`config.mk`:
```
export PLATFORM = asap7
export DESIGN_NAME = arb_client_bank
export DESIGN_NICKNAME = d
export VERILOG_FILES = /design/src/rtl/arb_client_bank_pkg.sv /design/src/rtl/arb_client_ch.sv /design/src/rtl/arb_client_bank.sv
export SDC_FILE = /design/constraint.sdc
export NUM_CORES = 1
export LEC_CHECK = 0
export ABC_AREA = 1
export CAP_MARGIN = 20
export CORE_MARGIN = 1
export CORE_UTILIZATION = 50
export CORNER = WC
export CTS_BUF_LIST = BUFx8_ASAP7_75t_R
export CTS_CLUSTER_DIAMETER = 30
export DETAILED_ROUTE_END_ITERATION = 12
export DONT_BUFFER_PORTS = 1
export PLACE_DENSITY = 0.68
export SETUP_SLACK_MARGIN = 10.0
export SLEW_MARGIN = 10
export SYNTH_ARGS = -nofsm -noshare
export SYNTH_HDL_FRONTEND = slang
export SYNTH_SLANG_ARGS = --single-unit
export TNS_END_PERCENT = 100
```
`constraint.sdc`:
```
# times in ps, capacitances in fF
create_clock -name clk -period 1020 [get_ports clk]
set_clock_uncertainty 10 [all_clocks]
set_input_delay 102 -clock clk [delete_from_list [all_inputs] [get_ports clk]]
set_output_delay 102 -clock clk [all_outputs]
set_load 2 [all_outputs]
```
`src/rtl/arb_client_bank_pkg.sv`:
```
// Shared definitions for the arbiter client bank: channel state encoding
// and counter widths sized for the full legal parameter ranges.
package arb_client_bank_pkg;

  typedef enum logic [1:0] {
    ST_IDLE = 2'd0,
    ST_REQ  = 2'd1,
    ST_HOLD = 2'd2,
    ST_REL  = 2'd3
  } ch_state_t;

  // HOLD_CYC and TIMEOUT_CYC are at most 255, so both counters fit in 8 bits.
  localparam int CNT_W  = $clog2(255 + 1);
  // MAX_PEND is at most 7.
  localparam int PEND_W = $clog2(7 + 1);

  // Terminal/load value for a counter that must span 'cyc' cycles.
  function automatic logic [CNT_W-1:0] cnt_load(input int unsigned cyc);
    return CNT_W'(cyc - 1);
  endfunction

endpackage

```
`src/rtl/arb_client_ch.sv`:
```
// One arbiter client channel: job queue counter plus IDLE/REQ/HOLD/REL FSM.
//
// Request/grant handshake: r is held high from REQ through HOLD; the arbiter
// answers with a registered grant g that stays high while r stays high. A
// grant is only acted on in REQ (start of hold) and HOLD (continuation);
// a grant seen in IDLE or REL is ignored. Dropping r for the one REL cycle
// lets the arbiter fall back to idle before the next job requests again.
module arb_client_ch
  import arb_client_bank_pkg::*;
#(
  parameter int unsigned HOLD_CYC    = 4,
  parameter int unsigned TIMEOUT_CYC = 16,
  parameter int unsigned MAX_PEND    = 3
) (
  input  logic              clk,
  input  logic              reset,
  input  logic              start,
  input  logic              g,
  output logic              r,
  output logic              busy,
  output logic              done,
  output logic              tmo,
  output logic              ovf,
  output logic              lost,
  output ch_state_t         state,
  output logic [PEND_W-1:0] pend
);

  localparam logic [CNT_W-1:0]  HOLD_LOAD = cnt_load(HOLD_CYC);
  localparam logic [CNT_W-1:0]  WAIT_LAST = cnt_load(TIMEOUT_CYC);
  localparam logic [PEND_W-1:0] PEND_MAX  = PEND_W'(MAX_PEND);

  ch_state_t         state_q, state_d;
  logic [CNT_W-1:0]  hold_q, hold_d;
  logic [CNT_W-1:0]  wait_q, wait_d;
  logic [PEND_W-1:0] pend_q;
  logic              done_q, tmo_q, lost_q, ovf_q;
  logic              fin_done, fin_tmo, fin_lost;
  logic              dec, inc, reject;

  // Next-state and counter updates for the channel FSM.
  always_comb begin
    state_d  = state_q;
    hold_d   = hold_q;
    wait_d   = wait_q;
    fin_done = 1'b0;
    fin_tmo  = 1'b0;
    fin_lost = 1'b0;
    case (state_q)
      ST_IDLE: begin
        if (pend_q != '0) begin
          state_d = ST_REQ;
          wait_d  = '0;
        end
      end
      ST_REQ: begin
        if (g) begin
          state_d = ST_HOLD;
          hold_d  = HOLD_LOAD;
        end else if (wait_q == WAIT_LAST) begin
          state_d = ST_REL;
          fin_tmo = 1'b1;
        end else begin
          wait_d = wait_q + 1'b1;
        end
      end
      ST_HOLD: begin
        // A withdrawn grant wins over completion; the job stays queued.
        if (!g) begin
          state_d  = ST_REL;
          fin_lost = 1'b1;
        end else if (hold_q == '0) begin
          state_d  = ST_REL;
          fin_done = 1'b1;
        end else begin
          hold_d = hold_q - 1'b1;
        end
      end
      ST_REL:  state_d = ST_IDLE;
      default: state_d = ST_IDLE;
    endcase
  end

  // Queue bookkeeping: a same-cycle finish makes room for a start at the limit.
  always_comb begin
    dec    = fin_done | fin_tmo;
    inc    = start && ((pend_q != PEND_MAX) || dec);
    reject = start && (pend_q == PEND_MAX) && !dec;
  end

  // State, counters, queue depth and registered event pulses.
  always_ff @(posedge clk) begin
    if (reset) begin
      state_q <= ST_IDLE;
      hold_q  <= '0;
      wait_q  <= '0;
      pend_q  <= '0;
      done_q  <= 1'b0;
      tmo_q   <= 1'b0;
      lost_q  <= 1'b0;
      ovf_q   <= 1'b0;
    end else begin
      state_q <= state_d;
      hold_q  <= hold_d;
      wait_q  <= wait_d;
      if (inc && !dec)      pend_q <= pend_q + 1'b1;
      else if (dec && !inc) pend_q <= pend_q - 1'b1;
      done_q  <= fin_done;
      tmo_q   <= fin_tmo;
      lost_q  <= fin_lost;
      ovf_q   <= reject;
    end
  end

  assign r     = (state_q == ST_REQ) || (state_q == ST_HOLD);
  assign busy  = (state_q == ST_HOLD);
  assign done  = done_q;
  assign tmo   = tmo_q;
  assign lost  = lost_q;
  assign ovf   = ovf_q;
  assign state = state_q;
  assign pend  = pend_q;

endmodule

```
`src/rtl/arb_client_bank.sv`:
```
// Bank of three independent arbiter client channels, indexed 1..3.
module arb_client_bank
  import arb_client_bank_pkg::*;
#(
  parameter int unsigned HOLD_CYC    = 4,
  parameter int unsigned TIMEOUT_CYC = 16,
  parameter int unsigned MAX_PEND    = 3
) (
  input  logic                   clk,
  input  logic                   reset,
  input  logic [3:1]             start,
  input  logic [3:1]             g,
  output logic [3:1]             r,
  output logic [3:1]             busy,
  output logic [3:1]             done,
  output logic [3:1]             tmo,
  output logic [3:1]             ovf,
  output logic [3:1]             lost,
  output ch_state_t [3:1]        state_dbg,
  output logic [3:1][PEND_W-1:0] pend_dbg
);

  for (genvar n = 1; n <= 3; n++) begin : g_ch
    arb_client_ch #(
      .HOLD_CYC    (HOLD_CYC),
      .TIMEOUT_CYC (TIMEOUT_CYC),
      .MAX_PEND    (MAX_PEND)
    ) u_ch (
      .clk   (clk),
      .reset (reset),
      .start (start[n]),
      .g     (g[n]),
      .r     (r[n]),
      .busy  (busy[n]),
      .done  (done[n]),
      .tmo   (tmo[n]),
      .ovf   (ovf[n]),
      .lost  (lost[n]),
      .state (state_dbg[n]),
      .pend  (pend_dbg[n])
    );
  end

endmodule

```
==> reports/metrics.yaml, run 1 <==
start_util_pct: 51.14
grtUsageTotal_pct: 7.068
fmax_ghz: 2.130
final_common_cell: "INVx1"
vias: 3995
diodes: 0
cts.reportedPaths.clkPinSlew_ps: 25
synth_top_area_share_pct: 32.79
fp.dieW_um: 13.55
area_delta_synth_final_pct: 2.666
cts_tree: "done"
portBuffers: 0
ys_seq_area_share_pct: 32.79
status: "finished, final reports clean"
grtUsagem2_pct: 15.03
dp_worst_setup_slack_ps: 565.0
use_m4_pct: 3.003
finalHoldViolCount: 0
clock_latency_ps: 77
ant_nets: 0
nets: 539
cp.arrival_ps: 357
drive_gt1_share_pct: 23.69
die_area_um2: 183.6
hold_buffers: 0
period_minus_slack_ps: 469.4
vias_per_cell: 6.444
place_inst: 604
vdd_drop_max_mv: 0.9064
synth_nets: 560
yosysTopAreaCell: "DFFHQNx1"
fin_ws_ps: 550.6
syn_inst: 552
gr-max-usage-layer: "M2"
setup_viol: 0
clockRootBuffer: "BUFx8"
fp.dieH_um: 13.55
crit_path_end_kind: "output pin"
crit_fanout: 5
drcViolationCount: 0
syn_area_per_cell_um2: 0.1208
first_pass_iters: 4
slew_headroom_pct: 50.13
fin_area_um2: 68.48
holdCritPathClass: "primary input to flop"
ys_types: 40
critPathRequiredTime_ps: 908
mostFrequentLayoutCells: "INVx1 (76), DFFHQNx1 (75), NOR2x1 (63), NAND2x1 (52), AOI21x1 (34)"
worst_pin_slew_ps: 159.6
p_leak_nw: 831.9
cts_setup_buffers: 0
grt_pass1_vias: 3913
grt_max_degree: 32
synthesis.area_um2: 66.70
dpl_cell_area_um2: 66.48
ys_ff_latch: 75
grt_use_m3_pct: 13.76
clk_path_buf_depth: 2
crit_path_start_kind: "flop"
ys.flop_type: "DFFHQNx1"
ctsResizeCount: 0
hold_ws_ps: 6.718
io_pins: 41
fin_tns_setup_ps: 0
wl_per_cell_um: 1.590
post-dp-hpwl_um: 745.6
instances_no_fill: 620
yosysWarnings: 1
post-route-period-util_pct: 46.02
drt_iter0_drc: 78
place_congestion: 0.5309
cts_max_level: 3
clkSinkCount: 75
grt_pass1_wl_um: 1683
async_flop_share_pct: 0
rsz0062_at_grt: "false"
numCtsBuffers: 9
row_count: 42
slew_violations: 0
core-area_um2: 130.4
synth_area_leaders: "DFFHQNx1 (33%), NOR2x1 (8.3%), NAND2x1 (6.8%), AOI21x1 (5.9%), INVx1 (5.0%)"
path_class: "flop to output pin"
routed_wl_um: 986
grt.overflow.total: 0
cap_violations: 0
p_per_area_mw_per_mm2: 2991
==> state kept, by name, indices dropped and copies added, names as in the netlist <==
name              count
g_ch.u_ch.pend        9
g_ch.u_ch.state       6
g_ch.u_ch.wait_q     24
g_ch.u_ch.hold_q     24
g_ch.u_ch.done        3
g_ch.u_ch.ovf         3
g_ch.u_ch.lost        3
g_ch.u_ch.tmo         3
==> metal layers <==
| layer | part of all wire, % | routed length (um) |
|---|---|---|
| M7 | 0 | 0 |
| M6 | 0 | 0 |
| M5 | 3.7 | 36 |
| M4 | 8.1 | 80 |
| M3 | 47 | 467 |
| M2 | 41 | 401 |
==> final timing paths <==
kind | from | endpoint | slack, ps | cells past startpoint
worst max-delay path | g_ch[2].u_ch.state[0] | r[2] | 551 | 4
worst min-delay path | reset | g_ch[1].u_ch.hold_q[2] | 7 | 1
worst max register to register | g_ch[1].u_ch.state[0] | g_ch[1].u_ch.wait_q[7] | 565 | 7
worst min register to register | g_ch[3].u_ch.wait_q[3] | g_ch[3].u_ch.wait_q[3] | 70 | 1
==> Yosys cell counts (2+ instances only) <==
library cell and instances:
XOR2x2 2, OR2x2 3, BUFx6f 2, INVx1 76
AOI21x1 34, INVx3 4, BUFx2 29, NAND3x1 7
NAND2x2 12, NOR3x2 2, NAND2x1 52, OA21x2 27
AND2x4 4, AO31x2 2, AND3x2 3, AND3x1 29
AND5x1 3, OR3x1 17, NOR2x1 63, INVx2 7
OA211x2 5, DFFHQNx1 75, NAND3x2 2, NOR3x1 13
AO21x1 22, AND2x2 21, NOR2x2 11, OAI21x1 13
==> logic make-up (layout without fill, tap and decap cells) <==
kind of cell	Yosys count	in the layout	synth area share, %
compound gates	106	106	17.51
xor+xnor	3	3	0.7213
buf+inv	123	107	10.67
flops	75	75	32.79
simple gates	245	245	38.32
==> worst max-delay path: stages (launching register included) <==
cell and delay (ps):
DFFHQNx1 123, INVx4 40, NOR2x1 55, INVx1 29
NAND2x1 34
==> report_power, final <==
part / internal [mW] / switching [mW]
sequential: 0.0786 / 0.00782
clock: 0.0249 / 0.0245
combinational: 0.0256 / 0.0426
total: 0.129 / 0.0749
==> stage by stage <==
step | utilization, % | total power, mW
global route | 52.50 | 0.2130
finish | 52.50 | 0.2049
global placement | 50.97 | 0.1575
detailed placement | 50.97 | 0.1583
CTS | 52.50 | 0.2066
floorplan | - | 0.1584
==> layout make-up <==
class                           instances  area (um^2)
Fill cell                             699        61.95
Sequential cell                        75        21.87
Timing Repair Buffer                    1      0.07290
Clock buffer                            9        1.575
Clock inverter                          7       0.4228
Tap cell                               84        2.449
Inverter                               90        4.374
Multi-Input combinational cell        354        37.72
No activity file was read; power rests on OpenSTA's default activity.
==> run 2: changes to the inputs <==
- ABC_AREA: 1 -> 0
- PLACE_DENSITY: 0.68 -> 0.7
- clock period: 1020 -> 430 ps (I/O delays scaled with it)
==> reports/metrics.yaml, run 2 <==
drcViolationCount: 0
status: "finished, final reports clean"
rr_worst_depth: 5
rr_endpoint: "g_ch[1].u_ch.wait_q[1]"
post-dp-hpwl_um: 830.7
row_count: 41
synth_top_area_share_pct: 34.69
fp.dieH_um: 13.23
portBuffers: 0
wl_per_cell_um: 1.873
ys_types: 38
p_leak_nw: 877.3
grt_pass1_wl_um: 1918
numCtsBuffers: 9
synth_nets: 517
p_per_area_mw_per_mm2: 7837
ant_nets: 0
yosysTopAreaCell: "DFFHQNx1"
slew_headroom_pct: 43.12
period_minus_slack_ps: 410.2
synth_area_leaders: "DFFHQNx1 (35%), BUFx2 (5.8%), OR3x1 (5.0%), AND3x1 (4.9%), OA211x2 (4.4%)"
async_flop_share_pct: 0
grt.overflow.total: 0
cts_tree: "done"
diodes: 0
clock_latency_ps: 76
cts_max_level: 3
final_common_cell: "DFFHQNx1"
yosysWarnings: 1
ys.flop_type: "DFFHQNx1"
ys_ff_latch: 75
routed_wl_um: 1163
setup_viol: 0
syn_area_per_cell_um2: 0.1239
worst_pin_slew_ps: 182.0
vdd_drop_max_mv: 4.770
clockRootBuffer: "BUFx8"
start_util_pct: 50.95
fin_tns_setup_ps: 0
cp.arrival_ps: 460
finalHoldViolCount: 0
vias_per_cell: 7.393
cp_num_buf_inv: 0
wl_m2_um: 447
utilization_pct: 55.57
cts.reportedPaths.clkPinSlew_ps: 24
clkSinkCount: 75
die_area_um2: 175.0
crit_fanout: 4
mostFrequentLayoutCells: "DFFHQNx1 (75), BUFx2 (66), INVx1 (62), OR3x1 (36), AND3x1 (34)"
slowest_stage: "OR4x1"
vias: 4591
grt_max_degree: 34
post-route-period-util_pct: 95.39
cap_violations: 0
fmax_ghz: 2.438
fp.dieW_um: 13.23
path_depth: 5
synth_top_cells_by_count: "DFFHQNx1 (75), INVx1 (61), BUFx2 (50)"
syn_inst: 509
crit-reg2reg-launch: "g_ch[1].u_ch.wait_q[3]"
m4_length_um: 105
fin_area_um2: 68.76
ys_seq_area_share_pct: 34.69
clk_path_buf_depth: 2
grt_pass1_vias: 4235
endpoint: "g_ch[1].u_ch.wait_q[1]"
wl_m3_um: 573
dpl_cell_area_um2: 65.16
area_delta_synth_final_pct: 9.066
crit_path_end_kind: "flop"
crit_chain: "OR4x1 > OR5x1 > OA211x2 > XNOR2x2 > AND2x2"
crit_path_start_kind: "flop"
fillerInstances: 632
rsz0062_at_grt: "false"
grtUsageTotal_pct: 8.142
drive_gt1_share_pct: 32.84
synth_most_common_cell: "DFFHQNx1"
drt_iter0_drc: 107
io_pins: 41
cp_top_family: "simple AND/OR/NAND/NOR gates"
nets: 542
core-area_um2: 123.7
critPathRequiredTime_ps: 480
first_pass_iters: 4
synthesis.area_um2: 63.04
crit_path_max_incr_delay_ps: 84
regToRegSetupSlack_ps: 20
slew_violations: 0
holdCritPathClass: "primary input to flop"
crit_start: "g_ch[1].u_ch.wait_q[3]"
path_class: "flop to flop"
place_congestion: 0.5644
run 2: cell families after synthesis:
family	after synthesis	share of synthesized area, %
AO/OA/AOI/OAI	118	23.27
buffers and inverters	119	11.26
XOR/XNOR	9	2.290
AND/OR/NAND/NOR	188	28.49
flip-flops	75	34.69
run 2: layout make-up:
cell class                 instances  area, um^2  share of cell area [%]
inverter                          65       2.916                   4.241
clock inverter                     5      0.3499                  0.5089
multi-input combinational        315       34.26                   49.83
clock buffer                      11       1.925                   2.799
sequential                        75       21.87                   31.81
tap                               82       2.391                   3.478
timing repair buffer              68       5.045                   7.337
run 2: how the worst min path moves through the flow:
stage,from,end,slack (ps),cells after the start
after CTS,reset,g_ch[2].u_ch.hold_q[5],0.5,2
after global placement,reset,g_ch[3].u_ch.wait_q[6],30,1
final,reset,g_ch[2].u_ch.hold_q[2],2,2
after global routing,reset,g_ch[2].u_ch.hold_q[5],2,2
after floorplan,g[1],g_ch[1].u_ch.lost,43,2
after detailed placement,reset,g_ch[3].u_ch.wait_q[6],30,1
run 2: layer usage:
| metal | part of all wire [%] | GRT usage, % |
|---|---|---|
| M4 | 9.0 | 2.766 |
| M2 | 38 | 18.17 |
| M6 | 0 | 0 |
| M7 | 0 | 0 |
| M3 | 49 | 16.29 |
| M5 | 3.1 | 2.634 |
run 2: worst register-to-register path, stage by stage, from the launching register on:
cell      delay, ps
DFFHQNx1         80
OR4x1            84
OR5x1            80
OA211x2          67
XNOR2x2          46
AND2x2           28
run 2: what timing repair did:
action	in CTS	in global routing
hold endpoints to repair	38	0
setup buffers	0	4
setup endpoints to repair	0	2
hold buffers	13	0
run 2: power breakdown:
part           switching (mW)  internal, mW  total (mW)
sequential             0.0142         0.192       0.206
combinational           0.113        0.0897       0.203
clock                  0.0586        0.0712       0.130
run 2: through the flow:
step                hold WS, ps  std cells  setup slack (ps)  total power, mW
floorplan                 43.16        509            -25.74           0.3917
global placement          30.02        588             19.21           0.4089
detailed placement        30.27        588             13.65           0.4106
CTS                      0.4775        617             18.36           0.5407
global route              1.634        621             10.89           0.5583
finish                    2.085        621             19.83           0.5389
==> run 3: changes to the inputs <==
- CORE_UTILIZATION: 50 -> 59
- PLACE_DENSITY: 0.7 -> 0.8
==> reports/metrics.yaml, run 3 (synthesized netlist as in run 2, its figures left out) <==
grtUsageTotal_pct: 9.377
crit_path_max_incr_delay_ps: 82
row_count: 37
p_total_mw: 0.5413
crit_path_start_kind: "flop"
core-area_um2: 102.5
slew_violations: 0
wl_per_cell_um: 1.876
status: "finished, final reports clean"
final_common_cell: "DFFHQNx1"
fmax_ghz: 2.448
drcViolationCount: 0
clk_path_buf_depth: 2
finalHoldViolCount: 0
first_pass_iters: 4
path_class: "flop to flop"
die_area_um2: 152.2
slew_headroom_pct: 19.82
critPathRequiredTime_ps: 480
drt_iter0_drc: 115
numCtsBuffers: 9
area_delta_synth_final_pct: 7.932
nets: 535
vdd_drop_max_mv: 3.509
period_minus_slack_ps: 408.5
grt_max_degree: 35
holdCritPathClass: "primary input to flop"
clkSinkCount: 75
drive_gt1_share_pct: 32.33
path_depth: 5
grt.overflow.total: 0
crit_path_end_kind: "flop"
ant_nets: 0
p_leak_nw: 862.3
cap_violations: 0
post-dp-hpwl_um: 809.9
routed_wl_um: 1137
rr_worst_depth: 5
grt_pass1_wl_um: 1891
slowest_stage: "OR4x1"
fin_ws_ps: 21.53
cp_top_family: "simple AND/OR/NAND/NOR gates"
vias_per_cell: 7.545
diodes: 0
crit_chain: "OR4x1 > OR5x1 > OA211x2 > XNOR2x2 > AND2x2"
io_pins: 41
crit_fanout: 4
cts.reportedPaths.clkPinSlew_ps: 22
portBuffers: 0
setup_viol: 0
clockRootBuffer: "BUFx8"
place_congestion: 0.5613
grt_pass1_vias: 4237
utilization_pct: 66.39
worst_pin_slew_ps: 256.6
cp.arrival_ps: 458
hold_path_depth: 2
start_util_pct: 61.51
dp_worst_setup_slack_ps: 13.07
rsz0062_at_grt: "true"
fp.dieW_um: 12.34
cp_num_buf_inv: 0
vias: 4572
fp.dieH_um: 12.34
mostFrequentLayoutCells: "DFFHQNx1 (75), INVx1 (60), BUFx2 (60), OR3x1 (36), AND3x1 (35)"
cts_tree: "done"
post-route-period-util_pct: 94.99
clock_latency_ps: 75
cts_max_level: 3
p_per_area_mw_per_mm2: 7955
run 3: per-layer routing:
| metal | track usage (%) | wire length [um] | up-vias |
|---|---|---|---|
| M1 | - | - | 1821 |
| M2 | 21.19 | 418 | 2407 |
| M3 | 18.93 | 554 | 309 |
| M4 | 2.803 | 135 | 35 |
| M5 | 2.816 | 28 | 0 |
| M6 | 0 | 0 | 0 |
| M7 | 0 | 0 | - |
run 3: repair_timing:
action,CTS,global route
hold buffers,11,0
resized for setup,0,1
endpoints found under the setup margin,0,3
setup buffers,0,2
endpoints found under the hold margin,38,0
run 3: stage by stage:
step	hold slack (ps)	instance area (um^2)	std cells	setup TNS (ps)
final	2.308	68.04	606	0
after global routing	0.3703	68.04	606	0
after CTS	0.06918	67.88	604	0
after detailed placement	31.78	64.71	577	0
after global placement	31.28	64.71	577	0
after floorplan	43.16	63.22	509	-25.74
run 3: final cells by class:
| cell class | count | area, um^2 |
|---|---|---|
| fill | 527 | 34.45 |
| multi-input combinational | 315 | 34.26 |
| sequential | 75 | 21.87 |
| timing repair buffer | 61 | 4.461 |
| inverter | 65 | 2.916 |
| tap | 74 | 2.158 |
| clock buffer | 12 | 2.100 |
| clock inverter | 4 | 0.2770 |
run 3: final timing paths:
| kind | endpoint | slack, ps | start |
|---|---|---|---|
| min | g_ch[2].u_ch.ovf | 2 | start[2] |
| max reg2reg | g_ch[1].u_ch.wait_q[1] | 22 | g_ch[1].u_ch.wait_q[1] |
| min reg2reg | g_ch[3].u_ch.wait_q[2] | 80 | g_ch[3].u_ch.wait_q[2] |
| max | g_ch[1].u_ch.wait_q[1] | 22 | g_ch[1].u_ch.wait_q[1] |
run 3: where the power goes:
part / switching, mW / internal [mW]
registers: 0.0144 / 0.192
logic: 0.113 / 0.0883
clock network: 0.0573 / 0.0763
total: 0.184 / 0.356
